<file path="config.mk">
export PLATFORM = ihp-sg13g2
export DESIGN_NAME = series_term_gen_flat
export DESIGN_NICKNAME = d
export VERILOG_FILES = /design/src/rtl/series_term_gen_if.sv /design/src/rtl/series_term_gen.sv /design/src/flat_wrapper.sv
export SDC_FILE = /design/constraint.sdc
export NUM_CORES = 1
export LEC_CHECK = 0
export ABC_AREA = 1
export BUFFER_PORTS_ARGS = -buffer_cell sg13g2_buf_2
export CORE_MARGIN = 17
export CORE_UTILIZATION = 55
export DETAILED_ROUTE_END_ITERATION = 8
export GPL_ROUTABILITY_DRIVEN = 0
export PLACE_DENSITY = 0.77
export RECOVER_POWER = 25
export SLEW_MARGIN = 20
export SYNTH_ARGS = -nofsm -noshare
export SYNTH_HDL_FRONTEND = slang
export SYNTH_SLANG_ARGS = --single-unit
</file>
<file path="constraint.sdc">
create_clock -name clk -period 2.4 [get_ports clk]
set_input_delay 0.48 -clock clk [delete_from_list [all_inputs] [get_ports clk]]
set_output_delay 0.48 -clock clk [all_outputs]
set_load 0.05 [all_outputs]
</file>
<file path="src/rtl/series_term_gen_if.sv">
// Term interface between the series term generator (slave side, produces
// terms) and whoever launches sequences and consumes terms (master side).
interface series_term_gen_if;
  logic        start;
  logic [15:0] Xbus;
  logic [15:0] Tbus;
  logic        Done;
  logic        co;
  logic [2:0]  count;
  logic        busy;

  // Launching / consuming side.
  modport master (
    output start, Xbus,
    input  Tbus, Done, co, count, busy
  );

  // Term generator side.
  modport slave (
    input  start, Xbus,
    output Tbus, Done, co, count, busy
  );
endinterface

</file>
<file path="src/rtl/series_term_gen.sv">
// Taylor-series term generator: emits T1..T8 of x^n/n! (unsigned Q0.16),
// one term every 33 cycles, using a 16-step shift-add multiplier and a
// 16-step restoring divider.
// Optional build macro: SERIES_TERM_ROUND_EN selects round-to-nearest in
// both the multiply and the divide (default: truncation).
module series_term_gen (
  input logic              clk,
  input logic              rst,   // asynchronous, active-low
  series_term_gen_if.slave bus
);

  typedef enum logic [1:0] {S_IDLE, S_EMIT, S_MUL, S_DIV} state_t;

  state_t      state_q, state_d;
  logic [15:0] x_q, x_d;        // captured operand
  logic [15:0] t_q, t_d;        // current term, drives Tbus directly
  logic [2:0]  cnt_q, cnt_d;    // index of the term in t_q
  logic [31:0] prod_q, prod_d;  // MUL: {hi, multiplier}; DIV: hi = dividend/quotient
  logic [3:0]  rem_q, rem_d;    // divider partial remainder (< d <= 8)
  logic [3:0]  step_q, step_d;  // 16-step counter shared by MUL and DIV
  logic        done_q, done_d;
  logic        co_q, co_d;
  logic        busy_q, busy_d;

  // Multiply step: add multiplicand to the high half when the multiplier
  // LSB is set, then shift the whole product right by one.
  logic [16:0] mul_sum;
  logic [31:0] mul_next;
  logic [15:0] mul_p;           // P taken from the finished product

  assign mul_sum  = {1'b0, prod_q[31:16]} + (prod_q[0] ? {1'b0, t_q} : 17'd0);
  assign mul_next = {mul_sum, prod_q[15:1]};

`ifdef SERIES_TERM_ROUND_EN
  logic [16:0] mul_rnd;
  // Adding 0x8000 before taking [31:16] is the same as adding bit 15 to the high half.
  assign mul_rnd = {1'b0, mul_next[31:16]} + {16'h0, mul_next[15]};
  assign mul_p   = mul_rnd[16] ? 16'hFFFF : mul_rnd[15:0];
`else
  assign mul_p   = mul_next[31:16];
`endif

  // Divide step: shift the dividend MSB into the remainder and subtract
  // the divisor when it fits; the quotient bit enters at the LSB.
  logic [3:0]  div_d;
  logic [4:0]  div_shift;
  logic        div_ge;
  logic [3:0]  div_diff;
  logic [3:0]  div_rem_next;
  logic [15:0] div_q_next;
  logic [15:0] div_result;

  assign div_d        = {1'b0, cnt_q} + 4'd2;
  assign div_shift    = {rem_q, prod_q[31]};
  assign div_ge       = (div_shift >= {1'b0, div_d});
  // When the divisor fits, the difference is below d, so four bits suffice.
  assign div_diff     = div_shift[3:0] - div_d;
  assign div_rem_next = div_ge ? div_diff : div_shift[3:0];
  assign div_q_next   = {prod_q[30:16], div_ge};

`ifdef SERIES_TERM_ROUND_EN
  logic        div_up;
  logic [16:0] div_rnd;
  assign div_up     = ({div_rem_next, 1'b0} >= {1'b0, div_d});
  assign div_rnd    = {1'b0, div_q_next} + {16'h0, div_up};
  assign div_result = div_rnd[16] ? 16'hFFFF : div_rnd[15:0];
`else
  assign div_result = div_q_next;
`endif

  // State register.
  always_ff @(posedge clk or negedge rst) begin
    if (!rst) state_q <= S_IDLE;
    else      state_q <= state_d;
  end

  // Next-state logic: EMIT -> 16 x MUL -> 16 x DIV -> EMIT, until term 8.
  always_comb begin
    state_d = state_q;
    case (state_q)
      S_IDLE: if (bus.start) state_d = S_EMIT;
      S_EMIT: state_d = (cnt_q == 3'd7) ? S_IDLE : S_MUL;
      S_MUL:  if (step_q == 4'd15) state_d = S_DIV;
      S_DIV:  if (step_q == 4'd15) state_d = S_EMIT;
      default: state_d = S_IDLE;
    endcase
  end

  // Output and datapath next values; T and count change only on entry to EMIT.
  always_comb begin
    x_d    = x_q;
    t_d    = t_q;
    cnt_d  = cnt_q;
    prod_d = prod_q;
    rem_d  = rem_q;
    step_d = step_q;
    done_d = 1'b0;
    co_d   = 1'b0;
    // Busy stays high through the final EMIT and drops one edge later.
    busy_d = (state_q != S_IDLE) || bus.start;
    case (state_q)
      S_IDLE: begin
        if (bus.start) begin
          x_d   = bus.Xbus;
          t_d   = bus.Xbus;
          cnt_d = 3'd0;
        end
      end
      S_EMIT: begin
        done_d = 1'b1;
        co_d   = (cnt_q == 3'd7);
        prod_d = {16'h0, x_q};
        rem_d  = 4'd0;
        step_d = 4'd0;
      end
      S_MUL: begin
        prod_d = mul_next;
        step_d = step_q + 4'd1;
        rem_d  = 4'd0;
        if (step_q == 4'd15) prod_d[31:16] = mul_p;
      end
      S_DIV: begin
        prod_d = {div_q_next, prod_q[15:0]};
        rem_d  = div_rem_next;
        step_d = step_q + 4'd1;
        if (step_q == 4'd15) begin
          t_d   = div_result;
          cnt_d = cnt_q + 3'd1;
        end
      end
      default: ;
    endcase
  end

  // Datapath and output registers.
  always_ff @(posedge clk or negedge rst) begin
    if (!rst) begin
      x_q    <= 16'h0;
      t_q    <= 16'h0;
      cnt_q  <= 3'd0;
      prod_q <= 32'h0;
      rem_q  <= 4'd0;
      step_q <= 4'd0;
      done_q <= 1'b0;
      co_q   <= 1'b0;
      busy_q <= 1'b0;
    end else begin
      x_q    <= x_d;
      t_q    <= t_d;
      cnt_q  <= cnt_d;
      prod_q <= prod_d;
      rem_q  <= rem_d;
      step_q <= step_d;
      done_q <= done_d;
      co_q   <= co_d;
      busy_q <= busy_d;
    end
  end

  assign bus.Tbus  = t_q;
  assign bus.count = cnt_q;
  assign bus.Done  = done_q;
  assign bus.co    = co_q;
  assign bus.busy  = busy_q;

endmodule

</file>
<file path="src/flat_wrapper.sv">
// flat-port wrapper written by rule: the top's interface ports become plain ports
module series_term_gen_flat 
  (clk, rst, bus_start, bus_Xbus, bus_Tbus, bus_Done, bus_co, bus_count, bus_busy);
  series_term_gen_if bus_i ();
  input logic clk;
  input logic rst;
  input wire logic [$bits(bus_i.start)-1:0] bus_start;
  input wire logic [$bits(bus_i.Xbus)-1:0] bus_Xbus;
  output wire logic [$bits(bus_i.Tbus)-1:0] bus_Tbus;
  output wire logic [$bits(bus_i.Done)-1:0] bus_Done;
  output wire logic [$bits(bus_i.co)-1:0] bus_co;
  output wire logic [$bits(bus_i.count)-1:0] bus_count;
  output wire logic [$bits(bus_i.busy)-1:0] bus_busy;
  assign bus_i.start = bus_start;
  assign bus_i.Xbus = bus_Xbus;
  assign bus_Tbus = bus_i.Tbus;
  assign bus_Done = bus_i.Done;
  assign bus_co = bus_i.co;
  assign bus_count = bus_i.count;
  assign bus_busy = bus_i.busy;
  series_term_gen u_core (.clk(clk), .rst(rst), .bus(bus_i));
endmodule
</file>
Word level (Yosys, flattened, before mapping)

Index checks and enable logic that the tools add are counted.

Bits in registers: 80
Input bits: 19

Bitwise gates (word level): 1
Order comparisons: 1
$add $sub $neg: 5
Multiplexer cells: 18
Eq/ne operators: 8
Reductions and logical operators: 14

Operators by type and width:

| kind                                                             | count |
|---|---|
| 32-bit one-hot mux with 3 select lines                           | 1 |
| 16-bit two-way mux                                               | 3 |
| 16-bit one-hot mux with 2 select lines                           | 1 |
| 16-bit by 17-bit adder with 17-bit output                        | 1 |
| 4-bit one-hot mux with 2 select lines                            | 2 |
| 2-bit nonzero test                                               | 5 |
| 2-bit two-way mux                                                | 4 |
| 2-bit one-hot mux with 4 select lines                            | 1 |
| 3-bit two-way mux                                                | 2 |
| 3-bit one-hot mux with 2 select lines                            | 1 |
| 3-bit AND reduction                                              | 2 |
| 5-bit by 4-bit greater-or-equal comparator with 1-bit output     | 1 |
| 3-bit by 2-bit adder with 4-bit output (second input constant)   | 1 |
| 4-bit by 1-bit adder with 4-bit output (second input constant)   | 1 |
| 2-bit == test (second input constant)                            | 2 |
| 4-bit == test (second input constant)                            | 1 |
| 4-bit two-way mux                                                | 1 |
| 2-bit by 1-bit != test with 1-bit output (second input constant) | 2 |
| 2-bit AND reduction                                              | 2 |
| 2-bit OR reduction                                               | 2 |
| 4-bit subtractor                                                 | 1 |
| 3-bit by 1-bit adder with 3-bit output (second input constant)   | 1 |
| 3-bit == test (second input constant)                            | 1 |
| 3-bit nonzero test                                               | 1 |
| other kinds (6)                                                  | 7 |

Longest topological paths before layout

Gate-level depths: netlist (run 1).

Word-level depth: 4
Gate-level depth with buffers: 23

Least setup slack after synthesis (run 1)

No wires, ideal clock.

Path kind: reg2reg
Start point: reg u_core.t_q[0], in the netlist u_core.bus.Tbus[0]
End point: reg u_core.prod_q[31]
Stages on the path, launching flop included: 23
Path slack: 400 ps
Data required time: 2281 ps
Arrival: 1880 ps
Period minus slack after synthesis: 2000 ps
Cells stage by stage: dfrbpq_1 > nand3_1 > o21ai_1 > nand2_2 > nand2_2 > nand2_2 > nand2_2 > nand2_2 > nand2_2 > nand2_2 > nand3_1 > nand3_1 > nand2_2 > nand3_1 > nand2_2 > nand3_1 > nand2_2 > nand3_1 > nand2_2 > nand2_2 > nand2_1 > nand3_1 > nand3_1

Word-level cells in the longest chain between the ends: 3

Ends and longest elaborated chain:

| element                                   | RTL line               | text |
|---|---|---|
| from (decl)                               | series_term_gen.sv:16  | `logic [15:0] t_q, t_d;` |
| from (signal assigned)                    | series_term_gen.sv:149 | `t_q <= t_d;` |
| 16-bit two-way mux                        | series_term_gen.sv:31  | `assign mul_sum = {1'b0, prod_q[31:16]} + (prod_q[0] ? {1'b0, t_q} : 17'd0);` |
| 16-bit by 17-bit adder with 17-bit output | series_term_gen.sv:31  |  |
| 32-bit one-hot mux with 3 select lines    | series_term_gen.sv:101 | `case (state_q)` |
| to (signal assigned)                      | series_term_gen.sv:151 | `prod_q <= prod_d;` |
| to (decl)                                 | series_term_gen.sv:18  | `logic [31:0] prod_q, prod_d;` |

No other way between the ends.
A chain may end at the register's enable or synchronous reset.

Worst setup path in the final report (run 1)

Start point: reg u_core.prod_q[0]
End point: reg u_core.prod_q[31]

Word-level cells in the longest chain between the ends: 3

Ends and longest elaborated chain:

| element                                   | RTL line |
|---|---|
| 16-bit two-way mux                        | series_term_gen.sv:31 |
| 16-bit by 17-bit adder with 17-bit output | series_term_gen.sv:31 |
| 32-bit one-hot mux with 3 select lines    | series_term_gen.sv:101 |

No other way between the ends.

==> summary.md, run 1 <==
| Metric | Value |
|---|---|
| Status | finished, violations left |
| Failing checks | max-fanout violations |
| # rows | 30 |
| First-pass GRT wire length | 22500 µm |
| Cell Area, Placed | 0.00807 mm² |
| CP Capture Type | flop |
| Worst Path Max Fanout | 6 |
| N_diodes | 0 |
| Metal4 wire length | 541 µm |
| Port Buffers | 40 |
| Top achievable clock speed | 0.464 GHz |
| Via count | 3655 |
| Max-Slew Margin vs Limit | 86.8% |
| DR vias/cell | 6.27 |
| Place WS | 0.188 ns |
| Yosys reg bits | 80 |
| Hold Crit Class | reg -> reg |
| Ys flop type | dfrbpq_1 |
| Vias in the first global route | 3679 |
| Max-cap violations | 0 |
| Area Overhead vs Synth | 9.58% |
| Final setup violation count | 0 |
| Drt total wl | 13400 µm |
| Syn_nets | 528 |
| Setup CP Type | reg -> reg |
| CP startpoint kind | flop |
| Post-layout instance area | 0.00849 mm² |
| Largest net degree at the start of global routing | 17 |
| H-Tree Depth | 4 |
| RSZ-0062 raised after global routing | false |
| Crit path time final | 2.16 ns |
| Die Y | 153 µm |
| Setup WS post-layout | 0.244 ns |
| Seq/Total Area, Yosys | 50.6% |
| Core area | 0.0134 mm² |
| Mean Syn Cell Area | 15.2 µm² |
| Register-to-register setup slack | 0.24 ns |
| Hold Fails Final Rpt | 0 |
| Die Area | 0.0233 mm² |
| Worst-margin pin slew | 0.331 ns |
| Metal3 wire len | 6210 µm |
| Final Max Slew Viols | 0 |
| Final Cycle Share | 89.8% |
| Post-DP HPWL | 10300 µm |
| PwrDens | 313 mW/mm² |
| Most frequent cells in the layout | 79 x dfrbpq_1, 75 x nand2_1, 73 x o21ai_1 |
| Yosys warns | 1 |
| Yosys cell types | 28 |
| Layout cell share with drive strength beyond 1 | 14.9% |
| CTS clk-pin slew, worst paths | 0.03 ns |
| Drt pass-1 iters | 5 |
| Metal2 Routed Length | 6690 µm |
| Post-route DRC | 0 |
| Initial core utilization | 57.9% |
| CTS Buffer Depth | 2 |
| Tot GR Track Use | 8.21% |
| CTS buffer count | 17 |
| CTS tree | done |
| DRT iter0 DRCs | 174 |
| Root buffer selected by CTS | buf_4 |
| Pins over their fanout limit | 1 |
| Top layer reached by signal wires | Metal4 |
| Leak pwr | 358 nW |
| Final Net Count | 604 |
| Clk Latency, worst-skew pair | 0.33 ns |
| CP required | 2.61 ns |
| Crit path DAT | 2.37 ns |
| IO Count | 41 |
| Clk sinks | 80 |
| TNS Setup | 0 ns |
| Most common cell after layout, fill and taps aside | dfrbpq_1 |
| Post-DRT Antenna Nets | 0 |
| Clock skew | 0.00329 ns |
| Total grt overflow | 0 |
| Initial antenna violation count | 0 |
| Mapped Area | 0.00775 mm² |
| Post-synthesis instance total | 509 |
| Tap cells | 0 |
| Max VDD drop | 5410 µV |
| WL/cell | 23.1 µm |
| Die X-Extent | 153 µm |
[routing by layer]
layer	vias to the layer above	track usage (%)
Metal3	117	13.2
Metal4	0	0.0587
Metal2	1658	20.4
Metal1	1880	-
Metal5	-	0
[kinds of logic (layout without fill, tap and decap cells)]
kind of cell    after synthesis  count (layout)  share of synthesized area, %
xor+xnor                     10              10                          1.87
buf+inv                     100             174                          9.86
flops                        80              80                          50.6
simple gates                185             185                          20.5
mux                           9               9                          2.11
compound gates              125             125                          15.1
[through the flow]
stage               total power (W)  util (%)  std cells  hold slack [ns]
finish                      0.00266      63.4        583            0.295
global route                0.00273      63.4        583            0.307
CTS                         0.00268      63.2        580            0.294
detailed placement          0.00185      60.3        563            0.282
floorplan                   0.00181         -        509            0.261
global placement            0.00184      60.3        563            0.277
[flip-flops by register name, summed over array words and instances (netlist names)]
register / cells
u_core.prod_q: 32
u_core.bus.Tbus: 16
u_core.x_q: 16
u_core.rem_q: 4
u_core.step_q: 4
u_core.bus.count: 3
u_core.state_q: 2
u_core.bus.Done: 1
u_core.bus.busy: 1
u_core.bus.co: 1
[area by class of cell]
type                       count  area (µm²)
sequential                    80        3920
fill                         674        4900
inverter                      77         450
clock buffer                  17         392
multi-input combinational    329        3070
timing repair buffer          80         662
[critical path, stage by stage (launching register included)]
cell and delay (ns):
dfrbpq_2 0.21, buf_4 0.12, nand3_1 0.13, o21ai_1 0.10, nand2_2 0.09, nand2_2 0.05
nand2_2 0.06, nand2_2 0.05, nand2_2 0.06, nand2_2 0.05, nand2_2 0.07, nand3_1 0.06
nand3_1 0.15, nand2_2 0.06, nand3_1 0.15, nand2_2 0.06, nand3_1 0.11, nand2_2 0.06
nand3_1 0.12, nand2_2 0.06, nand2_2 0.05, nand2_1 0.05, nand3_1 0.07, nand3_1 0.05
[synthesized netlist by cell type (2+ instances only)]
| cell type | instances | area share (%) |
|---|---|---|
| a21o_1 | 2 | 0.33 |
| a21oi_1 | 33 | 3.9 |
| a22oi_1 | 17 | 2.4 |
| and2_1 | 5 | 0.59 |
| buf_1 | 15 | 1.4 |
| buf_16 | 2 | 1.2 |
| buf_4 | 3 | 0.56 |
| buf_8 | 3 | 0.91 |
| dfrbpq_1 | 80 | 51 |
| inv_1 | 70 | 4.9 |
| inv_2 | 4 | 0.37 |
| inv_4 | 2 | 0.28 |
| mux2_1 | 9 | 2.1 |
| nand2_1 | 75 | 7.0 |
| nand2_2 | 15 | 2.1 |
| nand2b_1 | 5 | 0.59 |
| nand3_1 | 40 | 4.7 |
| nand3b_1 | 8 | 1.3 |
| nor2_1 | 20 | 1.9 |
| nor2b_1 | 4 | 0.47 |
| nor2b_2 | 4 | 0.66 |
| nor3_1 | 7 | 0.82 |
| o21ai_1 | 73 | 8.5 |
| xnor2_1 | 7 | 1.3 |
| xor2_1 | 3 | 0.56 |
[path summary, 6_finish.rpt]
check / end / cells past startpoint / start
hold reg to reg: u_core.x_q[11] / 2 / u_core.x_q[11]
setup reg to reg: u_core.prod_q[31] / 23 / u_core.prod_q[0]
min in group asynchronous: u_core.bus.Tbus[14] / 1 / rst
hold / removal: u_core.x_q[11] / 2 / u_core.x_q[11]
setup / recovery: u_core.prod_q[31] / 23 / u_core.prod_q[0]
max in group asynchronous: u_core.step_q[2] / 3 / rst
[report_power, final]
part	internal, W	switching, W
Combinational	0.0000144	0.0000277
Sequential	0.00178	0
Clock	0.000502	0.000330
Total	0.00230	0.000358
[timing repair]
item / CTS / global route
setup endpoints to repair: 0 / 3
setup buffers: 0 / 3
hold buffers: 0 / 0
gates resized for setup: 0 / 3
No activity file was read; power rests on OpenSTA's default activity.
==> inputs of run 2 (changes only) <==
--- a/config.mk
+++ b/config.mk
@@ -7,6 +7,7 @@
 export LEC_CHECK = 0
 export ABC_AREA = 1
 export BUFFER_PORTS_ARGS = -buffer_cell sg13g2_buf_2
+export CORE_ASPECT_RATIO = 0.8
 export CORE_MARGIN = 17
 export CORE_UTILIZATION = 55
 export DETAILED_ROUTE_END_ITERATION = 8
==> summary.md, run 2 (synthesized netlist as in run 1, its figures left out) <==
| Metric | Value |
|---|---|
| Status | finished, violations left |
| Failing checks | max-fanout violations |
| Hold Fails Final Rpt | 0 |
| Port Buffers | 40 |
| Tap cells | 0 |
| Metal3 wire len | 6470 µm |
| Post-route DRC | 0 |
| Final Max Slew Viols | 0 |
| Hold Crit Class | reg -> reg |
| Crit path time final | 2.18 ns |
| CTS Buffer Depth | 2 |
| Leak pwr | 355 nW |
| CP Capture Type | flop |
| Final Cycle Share | 90.7% |
| Setup CP Type | reg -> reg |
| TNS Setup | 0 ns |
| Die Area | 0.0234 mm² |
| RSZ-0062 raised after global routing | false |
| Place WS | 0.147 ns |
| Die Y | 140 µm |
| Initial core utilization | 57.5% |
| Worst-margin pin slew | 0.328 ns |
| N_diodes | 0 |
| Clock skew | 0.00579 ns |
| Most frequent cells in the layout | 80 x dfrbpq_1, 75 x nand2_1, 73 x o21ai_1 |
| Largest net degree at the start of global routing | 17 |
| Root buffer selected by CTS | buf_4 |
| Drt pass-1 iters | 4 |
| CTS buffer count | 17 |
| Clk sinks | 80 |
| CTS tree | done |
| Final setup violation count | 0 |
| CTS clk-pin slew, worst paths | 0.04 ns |
| Largest register FFs | 32 |
| Post-DP HPWL | 10800 µm |
| Post-CTS Hold Buffers | 0 |
| Crit path DAT | 2.40 ns |
| CP required | 2.62 ns |
| Area Overhead vs Synth | 9.41% |
| Final Net Count | 603 |
| Register-to-register setup slack | 0.22 ns |
| Drt total wl | 13900 µm |
| Vias in the first global route | 3743 |
| DR vias/cell | 6.23 |
| Initial antenna violation count | 0 |
| Layout cell share with drive strength beyond 1 | 14.4% |
| Core area | 0.0135 mm² |
| Die X-Extent | 167 µm |
| Top reg by flops | u_core.prod_q |
| Max-Slew Margin vs Limit | 86.9% |
| WL/cell | 23.8 µm |
| Most common cell after layout, fill and taps aside | dfrbpq_1 |
| Tot GR Track Use | 8.52% |
| Pins over their fanout limit | 1 |
| CP startpoint kind | flop |
| Hold path depth | 2 |
| First-pass GRT wire length | 23000 µm |
| Max VDD drop | 4750 µV |
| Slowest cell delay on critical path | 0.26 ns |
| Clk Latency, worst-skew pair | 0.34 ns |
| Cell Area, Placed | 0.00805 mm² |
| Metal4 wire length | 557 µm |
| Worst path slowest cell | dfrbpq_1 |
| Setup WS post-layout | 0.224 ns |
| Via count | 3627 |
| Total grt overflow | 0 |
| IO Count | 41 |
| # rows | 27 |
| PwrDens | 315 mW/mm² |
| Worst Path Max Fanout | 7 |
| Reg2Reg Depth | 22 |
| Post-layout instance area | 0.00848 mm² |
| Post-DRT Antenna Nets | 0 |
| Metal2 Routed Length | 6840 µm |
| DRT iter0 DRCs | 300 |
| Top achievable clock speed | 0.460 GHz |
| Max-cap violations | 0 |
| H-Tree Depth | 4 |
| Worst path cell trace | nand3_1 > o21ai_1 > nand2_2 > nand2_2 > nand2_2 > nand2_2 > nand2_2 > nand2_2 > nand2_2 > nand3_1 > nand3_1 > nand2_2 > nand3_1 > nand2_1 > nand2_1 > nand3_1 > nand3_1 > nand2_1 > nand2_1 > nand2_1 > nand3_1 > nand3_1 |
-- run 2: cell count changes in the layout (fill, tap and decap cells not counted), sizes merged --
| cell | previous run | this run |
|---|---|---|
| buf | 97 | 96 |
-- run 2: final timing paths --
| kind | endpoint | from |
|---|---|---|
| worst max-delay path | u_core.prod_q[29] | u_core.prod_q[0] |
| worst min-delay path | u_core.step_q[3] | u_core.step_q[3] |
| worst max register to register | u_core.prod_q[29] | u_core.prod_q[0] |
| worst min register to register | u_core.step_q[3] | u_core.step_q[3] |
| max in group asynchronous | u_core.prod_q[31] | rst |
| min in group asynchronous | u_core.rem_q[0] | rst |
-- run 2: layout make-up --
cell class / count / area, µm²
fillers: 711 / 4990
inverters: 77 / 450
flip-flops and latches: 80 / 3920
repair buffers: 79 / 651
multi-input cells: 329 / 3070
clock buffers: 17 / 392
-- run 2: metal layers --
metal | track usage (%) | up-vias | share of wire, %
Metal2 | 21.0 | 1630 | 49
Metal1 | - | 1884 | -
Metal5 | 0 | - | 0
Metal4 | 0 | 0 | 4.0
Metal3 | 14.0 | 113 | 47
-- run 2: critical path, delay by kind of cell (launching register included) --
family          cells  cell delay [ns]
compound gates      1             0.17
flops               1             0.26
simple gates       21             1.64
-- run 2: through the flow --
stage	instances	hold slack, ns	power, W	util (%)
4_1_cts	578	0.291	0.00268	62.7
6_report	582	0.289	0.00267	62.9
2_1_floorplan	509	0.261	0.00181	-
3_3_place_gp	561	0.277	0.00185	59.8
5_1_grt	582	0.301	0.00274	62.9
3_5_place_dp	561	0.280	0.00185	59.8
-- run 2: where the power goes --
part	internal, W	total [W]	switching, W
clock network	0.000502	0.000841	0.000338
registers	0.00178	0.00178	0
logic	0.0000144	0.0000435	0.0000290
total	0.00230	0.00267	0.000367
-- run 2: timing repair --
action,CTS,global route
gates resized for setup,0,2
setup endpoints to repair,0,3
setup buffers,0,4
==> inputs of run 3 (changes only) <==
--- a/config.mk
+++ b/config.mk
@@ -7,7 +7,7 @@
 export LEC_CHECK = 0
 export ABC_AREA = 1
 export BUFFER_PORTS_ARGS = -buffer_cell sg13g2_buf_2
-export CORE_ASPECT_RATIO = 0.8
+export CORE_ASPECT_RATIO = 2
 export CORE_MARGIN = 17
 export CORE_UTILIZATION = 55
 export DETAILED_ROUTE_END_ITERATION = 8
==> summary.md, run 3 (synthesized netlist as in run 1, its figures left out) <==
| Metric | Value |
|---|---|
| Area Overhead vs Synth | 13.8% |
| Hold Crit Class | reg -> reg |
| Top reg by flops | u_core.prod_q |
| Post-CTS setup buffer count | 0 |
| Most frequent cells in the layout | 80 x dfrbpq_1, 75 x nand2_1, 73 x o21ai_1 |
| CTS buffer count | 17 |
| IO Count | 41 |
| Worst-margin pin slew | 0.388 ns |
| Drt pass-1 iters | 4 |
| Post-CTS Hold Buffers | 0 |
| Most common cell after layout, fill and taps aside | dfrbpq_1 |
| Largest net degree at the start of global routing | 17 |
| Switching Share | 13.6% |
| Via count | 3746 |
| Clock power share | 43.4% |
| Core area | 0.0136 mm² |
| Final Net Count | 602 |
| Cell Area, Placed | 0.00807 mm² |
| Layout cell share with drive strength beyond 1 | 14.3% |
| Worst Hold Path EP | u_core.x_q[12] |
| Clock skew | 0.00574 ns |
| Most used cell, CP | nand2_2 |
| Die Y | 202 µm |
| CTS tree | done |
| Crit path DAT | 2.34 ns |
| CP required | 2.56 ns |
| Hold path depth | 2 |
| Placed Instances | 563 |
| Design Power | 0.00324 W |
| Worst path cell trace | nand3_1 > o21ai_1 > nand2_2 > nand2_2 > nand2_2 > nand2_2 > nand2_2 > nand2_2 > nand2_2 > nand3_1 > nand3_1 > nand2_2 > nand3_1 > nand2_2 > nand3_1 > nand2_2 > nand3_1 > nand2_2 > nand3_1 > nand3_1 > nand3_1 |
| Reg-to-reg startpoint | u_core.prod_q[0] |
| Post-DP HPWL | 11400 µm |
| Post-route DRC | 0 |
| Place WS | 0.295 ns |
| RSZ-0062 raised after global routing | false |
| Worst path slowest cell | dfrbpq_1 |
| Leak pwr | 352 nW |
| Die Area | 0.0238 mm² |
| Crit path time final | 2.19 ns |
| Tot GR Track Use | 8.64% |
| Post-DRT Antenna Nets | 0 |
| First-pass GRT wire length | 22900 µm |
| Worst Hold Launch | u_core.x_q[12] |
| Initial core utilization | 57.1% |
| Gate power share | 1.4% |
| Post-cts resize count | 0 |
| Clk Latency, worst-skew pair | 0.29 ns |
| Failing checks | max-fanout violations |
| Final Max Slew Viols | 0 |
| Sequential Power Share | 55.2% |
| H-Tree Depth | 4 |
| Clk sinks | 80 |
| Int Pwr | 0.00280 W |
| DRT iter0 DRCs | 276 |
| Post-layout instance area | 0.00882 mm² |
| Register-to-register setup slack | 0.21 ns |
| CTS Buffer Depth | 2 |
| Worst Path Max Fanout | 8 |
| Final non-filler cell total | 581 |
| Die X-Extent | 118 µm |
| WL/cell | 24.8 µm |
| Setup CP Type | reg -> reg |
| Pins over their fanout limit | 1 |
| Max-cap violations | 0 |
| # rows | 43 |
| CTS clk-pin slew, worst paths | 0.03 ns |
| Vias in the first global route | 3502 |
| DR vias/cell | 6.45 |
| Total grt overflow | 0 |
| Reg2Reg Depth | 21 |
| Setup WS post-layout | 0.214 ns |
| Max-Slew Margin vs Limit | 84.5% |
| Port Buffers | 40 |
| Final Cycle Share | 91.1% |
| CP Capture Type | flop |
| PwrDens | 367 mW/mm² |
| TNS Setup | 0 ns |
| FF-to-FF End | u_core.prod_q[30] |
| Root buffer selected by CTS | buf_8 |
| Hold Fails Final Rpt | 0 |
| Tap cells | 0 |
| Drt total wl | 14400 µm |
| Status | finished, violations left |
| Initial antenna violation count | 0 |
| Max VDD drop | 2410 µV |
| Largest register FFs | 32 |
| Psw | 0.000439 W |
| Slowest cell delay on critical path | 0.25 ns |
| Top achievable clock speed | 0.457 GHz |
| Final setup violation count | 0 |
| N_diodes | 0 |
| CP startpoint kind | flop |
-- run 3: cell count changes in the layout (fill, tap and decap cells not counted) --
cell    delta
buf_16    +16
buf_8     -15
buf_4      -2
-- run 3: area by class of cell --
class | instances | area (µm²)
clock buffers | 17 | 749
fillers | 694 | 4750
inverters | 77 | 450
multi-input cells | 329 | 3070
flip-flops and latches | 80 | 3920
repair buffers | 78 | 637
-- run 3: worst max-delay path, delay by kind of cell, from the launching register on --
family,cells,cell delay [ns]
compound gates,1,0.19
flops,1,0.25
simple gates,20,1.62
-- run 3: worst max-delay path by stage --
stage          slack, ns           endpoint               start  depth (start not counted)
3_5_place_dp        0.29  u_core.prod_q[29]    u_core.prod_q[0]                         22
5_1_grt             0.01  u_core.prod_q[30]    u_core.prod_q[0]                         22
2_1_floorplan       0.40  u_core.prod_q[31]  u_core.bus.Tbus[0]                         22
3_3_place_gp        0.38  u_core.prod_q[30]    u_core.prod_q[0]                         22
6_report            0.21  u_core.prod_q[30]    u_core.prod_q[0]                         21
4_1_cts             0.25  u_core.prod_q[30]    u_core.prod_q[0]                         21
-- run 3: power groups by stage --
stage,Sequential (W),Combinational [W],Clock [W]
3_3_place_gp,0.00180,0.0000453,0
6_report,0.00179,0.0000456,0.00140
5_1_grt,0.00179,0.0000501,0.00147
3_5_place_dp,0.00180,0.0000460,0
4_1_cts,0.00179,0.0000465,0.00142
2_1_floorplan,0.00180,0.00000892,0
-- run 3: routing by layer --
layer / GRT usage (%) / vias to the layer above / wire length, µm
Metal3: 11.1 / 141 / 5290
Metal2: 24.8 / 1720 / 8240
Metal5: 0 / - / 0
Metal1: - / 1885 / -
Metal4: 0.250 / 0 / 849
-- run 3: per-stage QoR --
step	hold WS, ns	utilization, %
6_report	0.288	65.0
3_3_place_gp	0.277	59.4
3_5_place_dp	0.283	59.4
5_1_grt	0.307	65.0
2_1_floorplan	0.261	-
4_1_cts	0.291	64.9
